<file path="config.mk">
export PLATFORM = ihp-sg13g2
export DESIGN_NAME = coll_pair_sched
export DESIGN_NICKNAME = d
export VERILOG_FILES = /design/src/rtl/coll_pkg.sv /design/src/rtl/coll_pair_iter.sv /design/src/rtl/coll_pair_sched.sv
export SDC_FILE = /design/constraint.sdc
export NUM_CORES = 1
export LEC_CHECK = 0
export BUFFER_PORTS_ARGS = -buffer_cell sg13g2_buf_2
export CORE_MARGIN = 20
export CORE_UTILIZATION = 39
export CTS_CLUSTER_DIAMETER = 50
export DETAILED_ROUTE_END_ITERATION = 12
export PLACE_DENSITY_LB_ADDON = 0.1
export SLEW_MARGIN = 20
export SYNTH_ARGS = -nofsm -noshare
export SYNTH_HDL_FRONTEND = slang
export SYNTH_HIERARCHICAL = 1
export SYNTH_SLANG_ARGS = --single-unit
</file>
<file path="constraint.sdc">
create_clock -name clock -period 22.1 [get_ports clock]
set_input_delay 3.315 -clock clock [delete_from_list [all_inputs] [get_ports clock]]
set_output_delay 3.315 -clock clock [all_outputs]
set_load 0.01 [all_outputs]
</file>
<file path="src/rtl/coll_pkg.sv">
// coll_pkg: shared object/state types and pair-count sizing helpers for the collision pair scheduler
package coll_pkg;
  localparam int OBJ_W = 16;
  typedef struct packed {
    logic [OBJ_W-1:0] x;
    logic [OBJ_W-1:0] y;
    logic [OBJ_W-1:0] vx;
    logic [OBJ_W-1:0] vy;
  } obj_t;
  typedef enum logic [2:0] {IDLE, ISSUE, WAIT, NEXT, FINISH} sched_state_t;
  function automatic int npair(input int n);
    return n * (n - 1) / 2;
  endfunction
  function automatic int cnt_w(input int n);
    return $clog2(npair(n) + 1);
  endfunction
endpackage

</file>
<file path="src/rtl/coll_pair_iter.sv">
// coll_pair_iter: walks (i,j) over every pair i<j in row-major order; ports clock/reset, clear, advance -> i, j, last
module coll_pair_iter #(
  parameter int N_OBJ = 8,
  localparam int IDX_W = $clog2(N_OBJ)
) (
  input  logic             clock,
  input  logic             reset,
  input  logic             clear,
  input  logic             advance,
  output logic [IDX_W-1:0] i,
  output logic [IDX_W-1:0] j,
  output logic             last
);
  localparam logic [IDX_W-1:0] LAST_J = IDX_W'(N_OBJ - 1);
  assign last = i == IDX_W'(N_OBJ - 2) && j == LAST_J;
  // advancing from the final pair wraps back to (0,1)
  always_ff @(posedge clock or posedge reset)
    if (reset) begin
      i <= '0;
      j <= IDX_W'(1);
    end else if (clear || (advance && last)) begin
      i <= '0;
      j <= IDX_W'(1);
    end else if (advance) begin
      i <= j == LAST_J ? i + 1'b1 : i;
      j <= j == LAST_J ? i + IDX_W'(2) : j + 1'b1;
    end
endmodule

</file>
<file path="src/rtl/coll_pair_sched.sv">
// coll_pair_sched: sweeps all object pairs of a host-loaded table through one collision detector
// Ports: host load_*/r2/start in; busy, done, hit_valid/hit_i/hit_j, hit_count, err_timeout out;
// detector side det_req + det_* operands out, det_done/det_hit in.
// Build option COLL_SCHED_EARLY_EXIT_EN: finish the sweep right after the first reported hit.
module coll_pair_sched
  import coll_pkg::*;
#(
  parameter int N_OBJ = 8,
  parameter int W = OBJ_W,
  parameter int TIMEOUT = 32,
  localparam int IDX_W = $clog2(N_OBJ),
  localparam int CNT_W = cnt_w(N_OBJ)
) (
  input  logic             clock,
  input  logic             reset,
  input  logic             load_en,
  input  logic [IDX_W-1:0] load_idx,
  input  logic [W-1:0]     load_x,
  input  logic [W-1:0]     load_y,
  input  logic [W-1:0]     load_vx,
  input  logic [W-1:0]     load_vy,
  input  logic [W-1:0]     r2,
  input  logic             start,
  output logic             busy,
  output logic             done,
  output logic             hit_valid,
  output logic [IDX_W-1:0] hit_i,
  output logic [IDX_W-1:0] hit_j,
  output logic [CNT_W-1:0] hit_count,
  output logic             err_timeout,
  output logic             det_req,
  output logic [W-1:0]     det_x1,
  output logic [W-1:0]     det_y1,
  output logic [W-1:0]     det_vx1,
  output logic [W-1:0]     det_vy1,
  output logic [W-1:0]     det_x2,
  output logic [W-1:0]     det_y2,
  output logic [W-1:0]     det_vx2,
  output logic [W-1:0]     det_vy2,
  output logic [W-1:0]     det_r2,
  input  logic             det_done,
  input  logic             det_hit
);
  localparam int WD_W = $clog2(TIMEOUT + 1);
  sched_state_t state, state_n;
  obj_t tbl [N_OBJ];
  logic [IDX_W-1:0] i, j;
  logic [WD_W-1:0] wdog;
  logic [W-1:0] r2_q;
  logic last, early, fire, hit_now, wd_exp;
  assign fire = state == IDLE && start;
  assign hit_now = state == WAIT && det_done && det_hit;
  assign wd_exp = state == WAIT && wdog == WD_W'(TIMEOUT - 1);
  assign busy = state != IDLE;
  assign done = state == FINISH;
  assign det_req = state == ISSUE || state == WAIT;
  assign det_r2 = r2_q;
  assign det_x1 = tbl[i].x;
  assign det_y1 = tbl[i].y;
  assign det_vx1 = tbl[i].vx;
  assign det_vy1 = tbl[i].vy;
  assign det_x2 = tbl[j].x;
  assign det_y2 = tbl[j].y;
  assign det_vx2 = tbl[j].vx;
  assign det_vy2 = tbl[j].vy;
  // in NEXT, hit_valid is exactly the outcome of the pair just finished
`ifdef COLL_SCHED_EARLY_EXIT_EN
  assign early = hit_valid;
`else
  assign early = 1'b0;
`endif
  coll_pair_iter #(.N_OBJ(N_OBJ)) u_iter (
    .clock(clock), .reset(reset), .clear(fire), .advance(state == NEXT),
    .i(i), .j(j), .last(last)
  );
  always_ff @(posedge clock or posedge reset)
    if (reset) state <= IDLE;
    else state <= state_n;
  always_comb begin
    state_n = state;
    unique case (state)
      IDLE:    state_n = fire ? ISSUE : IDLE;
      ISSUE:   state_n = WAIT;
      WAIT:    state_n = det_done || wd_exp ? NEXT : WAIT;
      NEXT:    state_n = last || early ? FINISH : ISSUE;
      FINISH:  state_n = IDLE;
      default: state_n = IDLE;
    endcase
  end
  always_ff @(posedge clock or posedge reset)
    if (reset) begin
      for (int k = 0; k < N_OBJ; k++) tbl[k] <= '0;
      wdog <= '0;
      r2_q <= '0;
      hit_valid <= 1'b0;
      hit_i <= '0;
      hit_j <= '0;
      hit_count <= '0;
      err_timeout <= 1'b0;
    end else begin
      hit_valid <= hit_now;
      wdog <= state == WAIT ? wdog + 1'b1 : '0;
      if (state == IDLE && load_en)
        tbl[load_idx] <= '{x: load_x, y: load_y, vx: load_vx, vy: load_vy};
      if (fire) begin
        r2_q <= r2;
        hit_count <= '0;
        err_timeout <= 1'b0;
      end
      if (hit_now) begin
        hit_i <= i;
        hit_j <= j;
        if (hit_count != '1) hit_count <= hit_count + 1'b1;
      end
      if (wd_exp && !det_done) err_timeout <= 1'b1;
    end
endmodule
</file>
==> results of run 1 <==
metal layers:
metal / track usage [%] / up-vias / share of wire [%]
Metal4: 0.0377 / 0 / 0.89
Metal5: 0 / - / 0
Metal3: 14.8 / 115 / 49
Metal2: 19.1 / 7966 / 50
Metal1: - / 8532 / -
cells in the final DEF, fill, tap and decap left out, types with 3 or more instances in the layout:
cell type  count
or2_1          3
xor2_1         3
inv_1         40
nor3_2         3
mux4_1       256
buf_1        267
buf_16       136
nand4_1        5
nand2_1       14
inv_4         16
dfrbpq_1     556
nor2_1        12
buf_8         21
buf_2        248
xnor2_1        4
inv_2         17
nor3_1         5
nor2b_1        3
mux2_1       663
nand2b_1       6
o21ai_1        8
nand3_1       10
a21oi_1        8
layout make-up:
| type | instances | share of cell area, % |
|---|---|---|
| Inverter | 15 | 0.133 |
| Multi-Input combinational cell | 1016 | 37.1 |
| Clock buffer | 157 | 10.9 |
| Clock inverter | 58 | 0.707 |
| Sequential cell | 556 | 44.4 |
| Timing Repair Buffer | 515 | 6.83 |
synth_stat cells:
library cell	instances
mux2_1	663
dfrbpq_1	556
mux4_1	256
buf_1	105
buf_2	48
buf_8	40
buf_16	18
inv_1	15
nand2_1	14
nor2_1	12
nand3_1	10
a21oi_1	8
o21ai_1	8
nand2b_1	6
nand4_1	5
nor3_1	5
xnor2_1	4
buf_4	3
nor2b_1	3
nor3_2	3
or2_1	3
xor2_1	3
a21o_1	2
and3_2	2
nand3b_1	2
nor4_1	2
or3_1	2
and2_1	1
nor2_2	1
nor2b_2	1
state kept, by name, summed over array words and instances (netlist names):
| name | count |
|---|---|
| tbl | 512 |
| wdog | 6 |
| det_r2 | 16 |
| u_iter/i | 3 |
| hit_j | 3 |
| hit_count | 5 |
| hit_valid | 1 |
| state | 3 |
| u_iter/j | 3 |
| hit_i | 3 |
| err_timeout | 1 |
worst paths after layout:
kind / to / startpoint / cells after the start / slack (ps)
setup reg to reg: tbl[200] / state[1] / 8 / 19630
hold reg to reg: err_timeout / err_timeout / 2 / 280
max in group asynchronous: tbl[460] / reset / 11 / 16860
min in group asynchronous: tbl[298] / reset / 2 / 3280
setup / recovery: det_x2[7] / u_iter/j[2] / 7 / 16170
hold / removal: err_timeout / err_timeout / 2 / 280
critical path, delay by kind of cell, from the launching register on:
family	cells	cell delay (ps)
buf+inv	5	1600
flops	1	220
mux	2	450
per-stage QoR:
stage / area (µm²) / total power (W) / utilization [%] / cells / hold slack (ps)
after floorplan: 53000 / 0.00312 / - / 1801 / 277
after global placement: 54200 / 0.00349 / 40.6 / 2102 / 279
after detailed placement: 54200 / 0.00350 / 40.6 / 2102 / 277
after CTS: 61300 / 0.00489 / 45.9 / 2317 / 285
after global routing: 61300 / 0.00505 / 45.9 / 2317 / 299
final: 61300 / 0.00485 / 45.9 / 2317 / 280
power breakdown:
group / switching, W / internal (W) / total (W)
sequential: 0.000210 / 0.00196 / 0.00217
combinational: 0.000489 / 0.000810 / 0.00130
clock: 0.000403 / 0.000974 / 0.00138
total: 0.00110 / 0.00375 / 0.00485
kinds of logic after synthesis:
logic type / after synthesis
xor+xnor: 7
compound gates: 18
flops: 556
mux: 919
simple gates: 72
buf+inv: 229
==> flow_metrics.py, run 1 <==
metrics = {
    "yosys": {
        "synth_comb_area_leader": "multiplexers",
        "synth.avg_cell_area_um2": 29.5,
        "synth_area_um2": 53000,
        "syn-num-nets": 1890,
        "synth_compound_area_share_pct": 0.322,
        "synthDistinctLibCells": 30,
        "synthTopCellsByArea": "dfrbpq_1 (51%), mux2_1 (23%), mux4_1 (18%)",
        "synthXorXnorAreaFrac_pct": 0.192,
        "ys_seq_elements": 556,
        "postSynthCellCount": 1801,
        "synth_mux_area_share_pct": 41.1,
        "synth_top_area_share_pct": 51.3,
        "synth_top_area_cell": "dfrbpq_1",
        "ys_warn_count": 4,
        "seq_area_frac_synth_pct": 51.3,
        "yosys.area_share.simple_pct": 1.26,
    },
    "global_routing": {
        "gr-total-overflow": 0,
        "grt_max_degree": 17,
        "grt_first_pass_wirelength_um": 160000,
        "grt_pass1_vias": 19100,
        "globalRouteTotalUtil_pct": 8.38,
        "grt_antenna_before_repair": 0,
    },
    "clock_tree": {
        "cts_buffer_depth": 3,
        "cts_root_buffer": "buf_16",
        "clock_sinks": 556,
        "clk_pin_slew_ps": 20,
        "post_cts_resized": 0,
        "cts_made_buffers": 127,
        "postCtsHoldBufs": 0,
        "postCtsSetupRepairBufs": 0,
        "htree_levels": 4,
        "clock_latency_ps": 350,
        "tritoncts": "done",
    },
    "setup_path": {
        "crit_chain": "buf_1 -> buf_1 -> buf_1 -> buf_1 -> mux4_1 -> mux2_1 -> buf_2",
        "cpMostUsedCell": "buf_1",
        "crit_type": "reg -> out",
        "cpPeakStageDelay_ps": 400,
        "start_kind": "flop",
        "critPathArrivalTime_ps": 2620,
        "cp.required_ps": 18780,
        "crit_fanout": 8,
        "critPathSlowestCell": "buf_1",
        "cp-end-kind": "output pin",
    },
    "sta": {
        "fin_setup_tns_ps": 0,
        "fmax_ghz": 0.169,
        "fin_crit_sh_pct": 26.8,
        "slew_violations": 0,
        "drv_fanout": 1,
        "rsz0062_at_grt": "no",
        "clock_skew_ps": 5.05,
        "max-slew-margin-rel_pct": 75.1,
        "setup_viol": 0,
        "worst_pin_slew_ps": 625,
        "finalHoldViolations": 0,
        "fin_ws_ps": 16170,
        "period_needed_ps": 5930,
    },
    "layout": {
        "syn_to_final_growth_pct": 15.6,
        "drive_gt1_share_pct": 19.2,
        "nFillCells": 7255,
        "seq_area_um2": 27200,
        "fin_nets": 2320,
        "multi_input_area_um2": 22700,
        "num_antenna_cells": 0,
    },
    "pwr": {
        "ir_drop_v": 0.000865,
        "p_leak_nw": 5040,
        "powerDensity_nw_per_um2": 79.1,
    },
    "outcome": {
        "violations": "fanout limit",
        "status": "finished, violations left",
    },
    "route": {
        "wl_metal3_um": 53100,
        "drt-pass1-iter-count": 6,
        "postRouteWirelength_um": 109000,
        "drt-metal2-wl_um": 55100,
        "num_vias": 16600,
        "wl_metal4_um": 967,
        "via_per_inst": 7.17,
        "drtAntennaViolNets": 0,
        "drt-initial-drc-count": 560,
        "drc": 0,
        "wire_per_inst_um": 47.1,
    },
    "die": {
        "num_io_pins": 249,
        "die_x_um": 409,
        "core_um2": 134000,
        "tap_cells": 0,
        "num_rows": 96,
        "chipHeight_um": 409,
        "initial_core_util_pct": 39.7,
        "dieArea_um2": 167000,
    },
    "placed_design": {
        "hpwl_um": 79600,
        "pre_cts_ws_ps": 16470,
        "port_buffers": 248,
        "gp_congestion": 0.499,
    },
    "min_path": {
        "min_path_type": "reg -> reg",
    },
    "flow_run": {
        "drv_cap": 0,
    },
}
Power figures use the tool's default switching activity.
==> run 2: changes to the inputs <==
==> constraint.sdc (replaced) <==
create_clock -name clock -period 5.1 [get_ports clock]
set_input_delay 0.765 -clock clock [delete_from_list [all_inputs] [get_ports clock]]
set_output_delay 0.765 -clock clock [all_outputs]
set_load 0.01 [all_outputs]
==> run 2 against run 1 <==
- the run still ends with fanout limit unresolved
- critical path depth down 1
- combinational power rose to 4.4 times the previous value
- hold slack better by 1.3 ps
- non-clock buffer count up 11
- register-to-register slack worse by 17000 ps
- clock skew up 1.9 ps
- final cell count up 0.52%
- first-iteration DRC count up 7.1%
- critical endpoint is now det_vy2[5]
==> flow_metrics.py, run 2 (synthesis results as in run 1) <==
metrics = {
    "outcome": {
        "status": "finished, violations left",
        "violations": "fanout limit",
    },
    "placed_design": {
        "dp_cells": 2113,
        "gp_congestion": 0.497,
        "hpwl_um": 81500,
        "placed_area_um2": 54300,
        "port_buffers": 248,
    },
    "pwr": {
        "p_leak_nw": 5050,
        "ir_drop_v": 0.00444,
        "powerDensity_nw_per_um2": 342,
    },
    "setup_path": {
        "critPathSlowestCell": "buf_1",
        "critPathArrivalTime_ps": 2360,
        "cp.required_ps": 4340,
        "start_kind": "flop",
        "cpPeakStageDelay_ps": 440,
        "crit_chain": "buf_2 -> buf_1 -> buf_1 -> mux4_1 -> mux2_1 -> buf_2",
        "cp-end-kind": "output pin",
        "crit_fanout": 8,
        "crit_type": "reg -> out",
    },
    "sta": {
        "fin_crit_sh_pct": 61.2,
        "clock_skew_ps": 6.98,
        "slew_violations": 0,
        "period_needed_ps": 3120,
        "max-slew-margin-rel_pct": 80.2,
        "worst_pin_slew_ps": 497,
        "drv_fanout": 1,
        "finalHoldViolations": 0,
        "fin_setup_tns_ps": 0,
        "rsz0062_at_grt": "no",
        "setup_viol": 0,
        "fmax_ghz": 0.320,
    },
    "clock_tree": {
        "postCtsSetupRepairBufs": 0,
        "tritoncts": "done",
        "htree_levels": 4,
        "postCtsHoldBufs": 0,
        "clk_pin_slew_ps": 20,
        "clock_sinks": 556,
        "cts_buffer_depth": 3,
        "cts_root_buffer": "buf_16",
        "clock_latency_ps": 350,
        "post_cts_resized": 0,
        "cts_made_buffers": 123,
    },
    "layout": {
        "num_antenna_cells": 0,
        "fin_area_um2": 61400,
        "syn_to_final_growth_pct": 15.8,
        "final_cell_mix": "mux2_1 (663), dfrbpq_1 (556), buf_1 (273), mux4_1 (256), buf_2 (253)",
        "seq_area_um2": 27200,
        "largest-register": "tbl",
        "final_util_pct": 46.0,
        "largest_reg_flops": 512,
        "fin_nets": 2327,
        "fin_cells": 2329,
        "nFillCells": 7157,
        "multi_input_area_um2": 22700,
        "final_common_cell": "mux2_1",
        "drive_gt1_share_pct": 19.7,
    },
    "global_routing": {
        "grt_antenna_before_repair": 0,
        "grt_first_pass_wirelength_um": 163000,
        "gr-total-overflow": 0,
        "grt_pass1_vias": 19000,
        "grt_max_degree": 17,
        "globalRouteTotalUtil_pct": 8.58,
    },
    "min_path": {
        "min_path_type": "reg -> reg",
    },
    "route": {
        "wire_per_inst_um": 47.8,
        "postRouteWirelength_um": 111000,
        "drc": 0,
        "drtAntennaViolNets": 0,
        "drt-pass1-iter-count": 4,
        "via_per_inst": 7.17,
        "drt-initial-drc-count": 600,
        "num_vias": 16700,
    },
    "die": {
        "num_io_pins": 249,
        "tap_cells": 0,
        "num_rows": 96,
        "initial_core_util_pct": 39.7,
        "dieArea_um2": 167000,
        "core_um2": 134000,
        "chipHeight_um": 409,
        "die_x_um": 409,
    },
    "flow_run": {
        "drv_cap": 0,
    },
}
==> run 2: metrics by stage <==
| step | hold slack (ps) | power [W] | setup slack [ps] |
|---|---|---|---|
| floorplan | 277 | 0.0133 | 1770 |
| global placement | 277 | 0.0152 | 2270 |
| detailed placement | 282 | 0.0152 | 2270 |
| CTS | 290 | 0.0212 | 1860 |
| global route | 317 | 0.0219 | 1770 |
| finish | 281 | 0.0210 | 1980 |
==> run 2: report_power, final <==
| part | internal, W | total (W) | switching, W |
|---|---|---|---|
| Sequential | 0.00850 | 0.00942 | 0.000914 |
| Combinational | 0.00351 | 0.00566 | 0.00215 |
| Clock | 0.00422 | 0.00596 | 0.00174 |
| Total | 0.0162 | 0.0210 | 0.00480 |
==> run 2: cell type report <==
class                      instances  area share (%)
sequential                       556            44.3
timing repair buffer             526            6.96
clock buffer                     156            10.8
multi-input combinational       1016            37.0
inverter                          15           0.142
clock inverter                    60           0.729
==> run 2: final timing paths <==
check | startpoint | to | slack (ps) | cells past startpoint
hold / removal | err_timeout | err_timeout | 280 | 2
setup reg to reg | state[0] | tbl[348] | 2930 | 7
min in group asynchronous | reset | u_iter/j[2] | 830 | 2
max in group asynchronous | reset | tbl[184] | 3130 | 8
setup / recovery | u_iter/j[2] | det_vy2[5] | 1980 | 6
hold reg to reg | err_timeout | err_timeout | 280 | 2
==> run 2: metal layers <==
| layer | routed length, µm | vias up | share of wire [%] | track usage, % |
|---|---|---|---|---|
| Metal1 | - | 8557 | - | - |
| Metal2 | 58200 | 8083 | 52 | 20.1 |
| Metal3 | 52700 | 59 | 47 | 14.7 |
| Metal4 | 434 | 0 | 0.39 | 0.0201 |
| Metal5 | 0 | - | 0 | 0 |
==> run 2: critical path, delay by kind of cell (launching register included) <==
| family | cells | cell delay, ps |
|---|---|---|
| mux | 2 | 470 |
| flops | 1 | 380 |
| buf+inv | 4 | 1150 |
==> run 3: changes to the inputs <==
--- a/config.mk
+++ b/config.mk
@@ -5,6 +5,7 @@
 export SDC_FILE = /design/constraint.sdc
 export NUM_CORES = 1
 export LEC_CHECK = 0
+export ABC_AREA = 1
 export BUFFER_PORTS_ARGS = -buffer_cell sg13g2_buf_2
 export CORE_MARGIN = 20
 export CORE_UTILIZATION = 39
==> constraint.sdc (replaced) <==
create_clock -name clock -period 2.88 [get_ports clock]
set_input_delay 0.432 -clock clock [delete_from_list [all_inputs] [get_ports clock]]
set_output_delay 0.432 -clock clock [all_outputs]
set_load 0.01 [all_outputs]
==> run 3 against run 2 <==
- the flow still finishes with violations (fanout limit)
- sequential power grew 78%
- via count grew 71%
- sequential share of layout area shrank 3.5 points
- synthesized cell count grew 120%
- final cell count grew 99%
- area after synthesis grew 10%
- global-route usage grew 0.88 points
- critical path type unchanged
- highest routed layer is now Metal5
==> flow_metrics.py, run 3 <==
metrics = {
    "outcome": {
        "status": "finished, violations left",
        "violations": "fanout limit",
    },
    "pwr": {
        "total_power_w": 0.0400,
        "p_leak_nw": 5430,
        "powerDensity_nw_per_um2": 600,
        "ir_drop_v": 0.0243,
    },
    "route": {
        "postRouteWirelength_um": 136000,
        "via_per_inst": 6.15,
        "drt-pass1-iter-count": 5,
        "drt-initial-drc-count": 1214,
        "drtAntennaViolNets": 0,
        "num_vias": 28500,
        "wire_per_inst_um": 29.4,
        "drc": 0,
    },
    "clock_tree": {
        "htree_levels": 4,
        "postCtsHoldBufs": 0,
        "clk_pin_slew_ps": 20,
        "cts_made_buffers": 120,
        "tritoncts": "done",
        "postCtsSetupRepairBufs": 0,
        "clock_latency_ps": 360,
        "cts_buffer_depth": 3,
        "cts_root_buffer": "buf_16",
        "clock_sinks": 556,
        "post_cts_resized": 0,
    },
    "layout": {
        "fin_cells": 4633,
        "fin_nets": 4637,
        "seq_area_um2": 27200,
        "largest-register": "tbl",
        "syn_to_final_growth_pct": 14.1,
        "multi_input_area_um2": 24000,
        "largest_reg_flops": 512,
        "final_util_pct": 45.2,
        "drive_gt1_share_pct": 15.5,
        "num_antenna_cells": 0,
        "nFillCells": 9120,
        "final_common_cell": "o21ai_1",
        "final_cell_mix": "o21ai_1 (1,035), nand2_1 (709), dfrbpq_1 (556), buf_1 (545), a21oi_1 (388)",
    },
    "yosys": {
        "synthDistinctLibCells": 27,
        "synth_commonest_cells": "o21ai_1 (1,035), nand2_1 (709), dfrbpq_1 (556), a21oi_1 (388), inv_1 (341)",
        "seq_area_frac_synth_pct": 46.6,
        "yosysMostFrequentCell": "o21ai_1",
        "syn-num-nets": 4015,
        "postSynthCellCount": 3926,
        "ys_warn_count": 4,
        "synth_top_area_cell": "dfrbpq_1",
        "synth.avg_cell_area_um2": 14.9,
        "ys_seq_elements": 556,
        "ys.flop_type": "dfrbpq_1",
        "synth_area_um2": 58400,
        "synthTopCellsByArea": "dfrbpq_1 (47%), o21ai_1 (16%), nand2_1 (8.8%)",
        "synth_top_area_share_pct": 46.6,
    },
    "placed_design": {
        "hpwl_um": 106000,
        "dp_cells": 4426,
        "gp_congestion": 0.506,
        "port_buffers": 248,
        "pre_cts_ws_ps": 645,
    },
    "die": {
        "num_io_pins": 249,
        "tap_cells": 0,
        "core_um2": 148000,
        "dieArea_um2": 182000,
        "num_rows": 101,
        "die_x_um": 427,
        "chipHeight_um": 427,
        "initial_core_util_pct": 39.6,
    },
    "setup_path": {
        "crit_fanout": 8,
        "r2r_cells": 8,
        "cp.required_ps": 2450,
        "cp-end-kind": "output pin",
        "crit_type": "reg -> out",
        "start_kind": "flop",
        "critPathArrivalTime_ps": 2130,
    },
    "min_path": {
        "min_path_type": "in -> reg",
        "holdPathStages": 2,
    },
    "sta": {
        "period_needed_ps": 2560,
        "fin_crit_sh_pct": 89.1,
        "setup_viol": 0,
        "finalHoldViolations": 0,
        "max-slew-margin-rel_pct": 85.3,
        "worst_pin_slew_ps": 368,
        "drv_fanout": 1,
        "fmax_ghz": 0.390,
        "fin_ws_ps": 315,
        "rsz0062_at_grt": "no",
        "slew_violations": 0,
        "fin_setup_tns_ps": 0,
        "clock_skew_ps": 11.3,
    },
    "global_routing": {
        "globalRouteTotalUtil_pct": 9.46,
        "gr-total-overflow": 0,
        "grt_antenna_before_repair": 0,
        "grt_first_pass_wirelength_um": 205000,
        "grt_max_degree": 17,
        "grt_pass1_vias": 29100,
    },
    "flow_run": {
        "drv_cap": 0,
    },
}
run 3: cell types whose count changed after synthesis, sizes merged, moves of 5 or more:
cell	delta
nand2	+931
nor2	+8
mux4	-256
nand2b	+124
mux2	-647
a22oi	+129
a21oi	+381
inv	+332
o21ai	+1027
nand4	-5
buf	+110
run 3: worst paths after layout:
check / start / endpoint / slack [ps]
min: det_done / err_timeout / 240
max in group asynchronous: reset / tbl[195] / 1640
max reg2reg: state[2] / tbl[209] / 990
min reg2reg: wdog[0] / wdog[0] / 270
min in group asynchronous: reset / tbl[69] / 370
max: u_iter/j[2] / det_vy2[14] / 320
run 3: cell type report:
cell class                 count  area share [%]
clock buffer                 150            9.75
inverter                     347            2.87
sequential                   556            40.9
timing repair buffer         824            9.79
clock inverter                57           0.656
multi-input combinational   2699            36.1
run 3: logic make-up (layout without fill, tap and decap cells):
group | count (synthesis) | after routing | synth area share (%)
compound gates | 1553 | 1553 | 24.5
xor+xnor | 4 | 4 | 0.0994
buf+inv | 671 | 1378 | 12.2
flops | 556 | 556 | 46.6
mux | 16 | 16 | 0.497
simple gates | 1126 | 1126 | 16.0
run 3: layer usage:
metal | wire length, µm | up-vias | track usage [%]
Metal1 | - | 14900 | -
Metal2 | 67600 | 13200 | 21.2
Metal3 | 66300 | 404 | 16.9
Metal4 | 2530 | 4 | 0.105
Metal5 | 15 | - | 0
run 3: worst max-delay path: stages, from the launching register on:
cell and delay (ps):
dfrbpq_1 340, buf_1 190, buf_1 210, buf_1 190, buf_1 190, buf_1 180, nand2_1 80, o21ai_1 50
a22oi_1 70, o21ai_1 150, buf_2 130
run 3: power breakdown:
part | switching (W) | internal [W] | total [W]
registers | 0.00157 | 0.0152 | 0.0168
clock network | 0.00306 | 0.00730 | 0.0104
logic | 0.00805 | 0.00486 | 0.0129
total | 0.0127 | 0.0273 | 0.0400
run 3: metrics by stage:
step	hold WS [ps]	cell area, µm²
3_3_place_gp	263	59700
3_5_place_dp	263	59700
4_1_cts	155	66600
5_1_grt	147	66600
2_1_floorplan	245	58400
6_report	239	66600
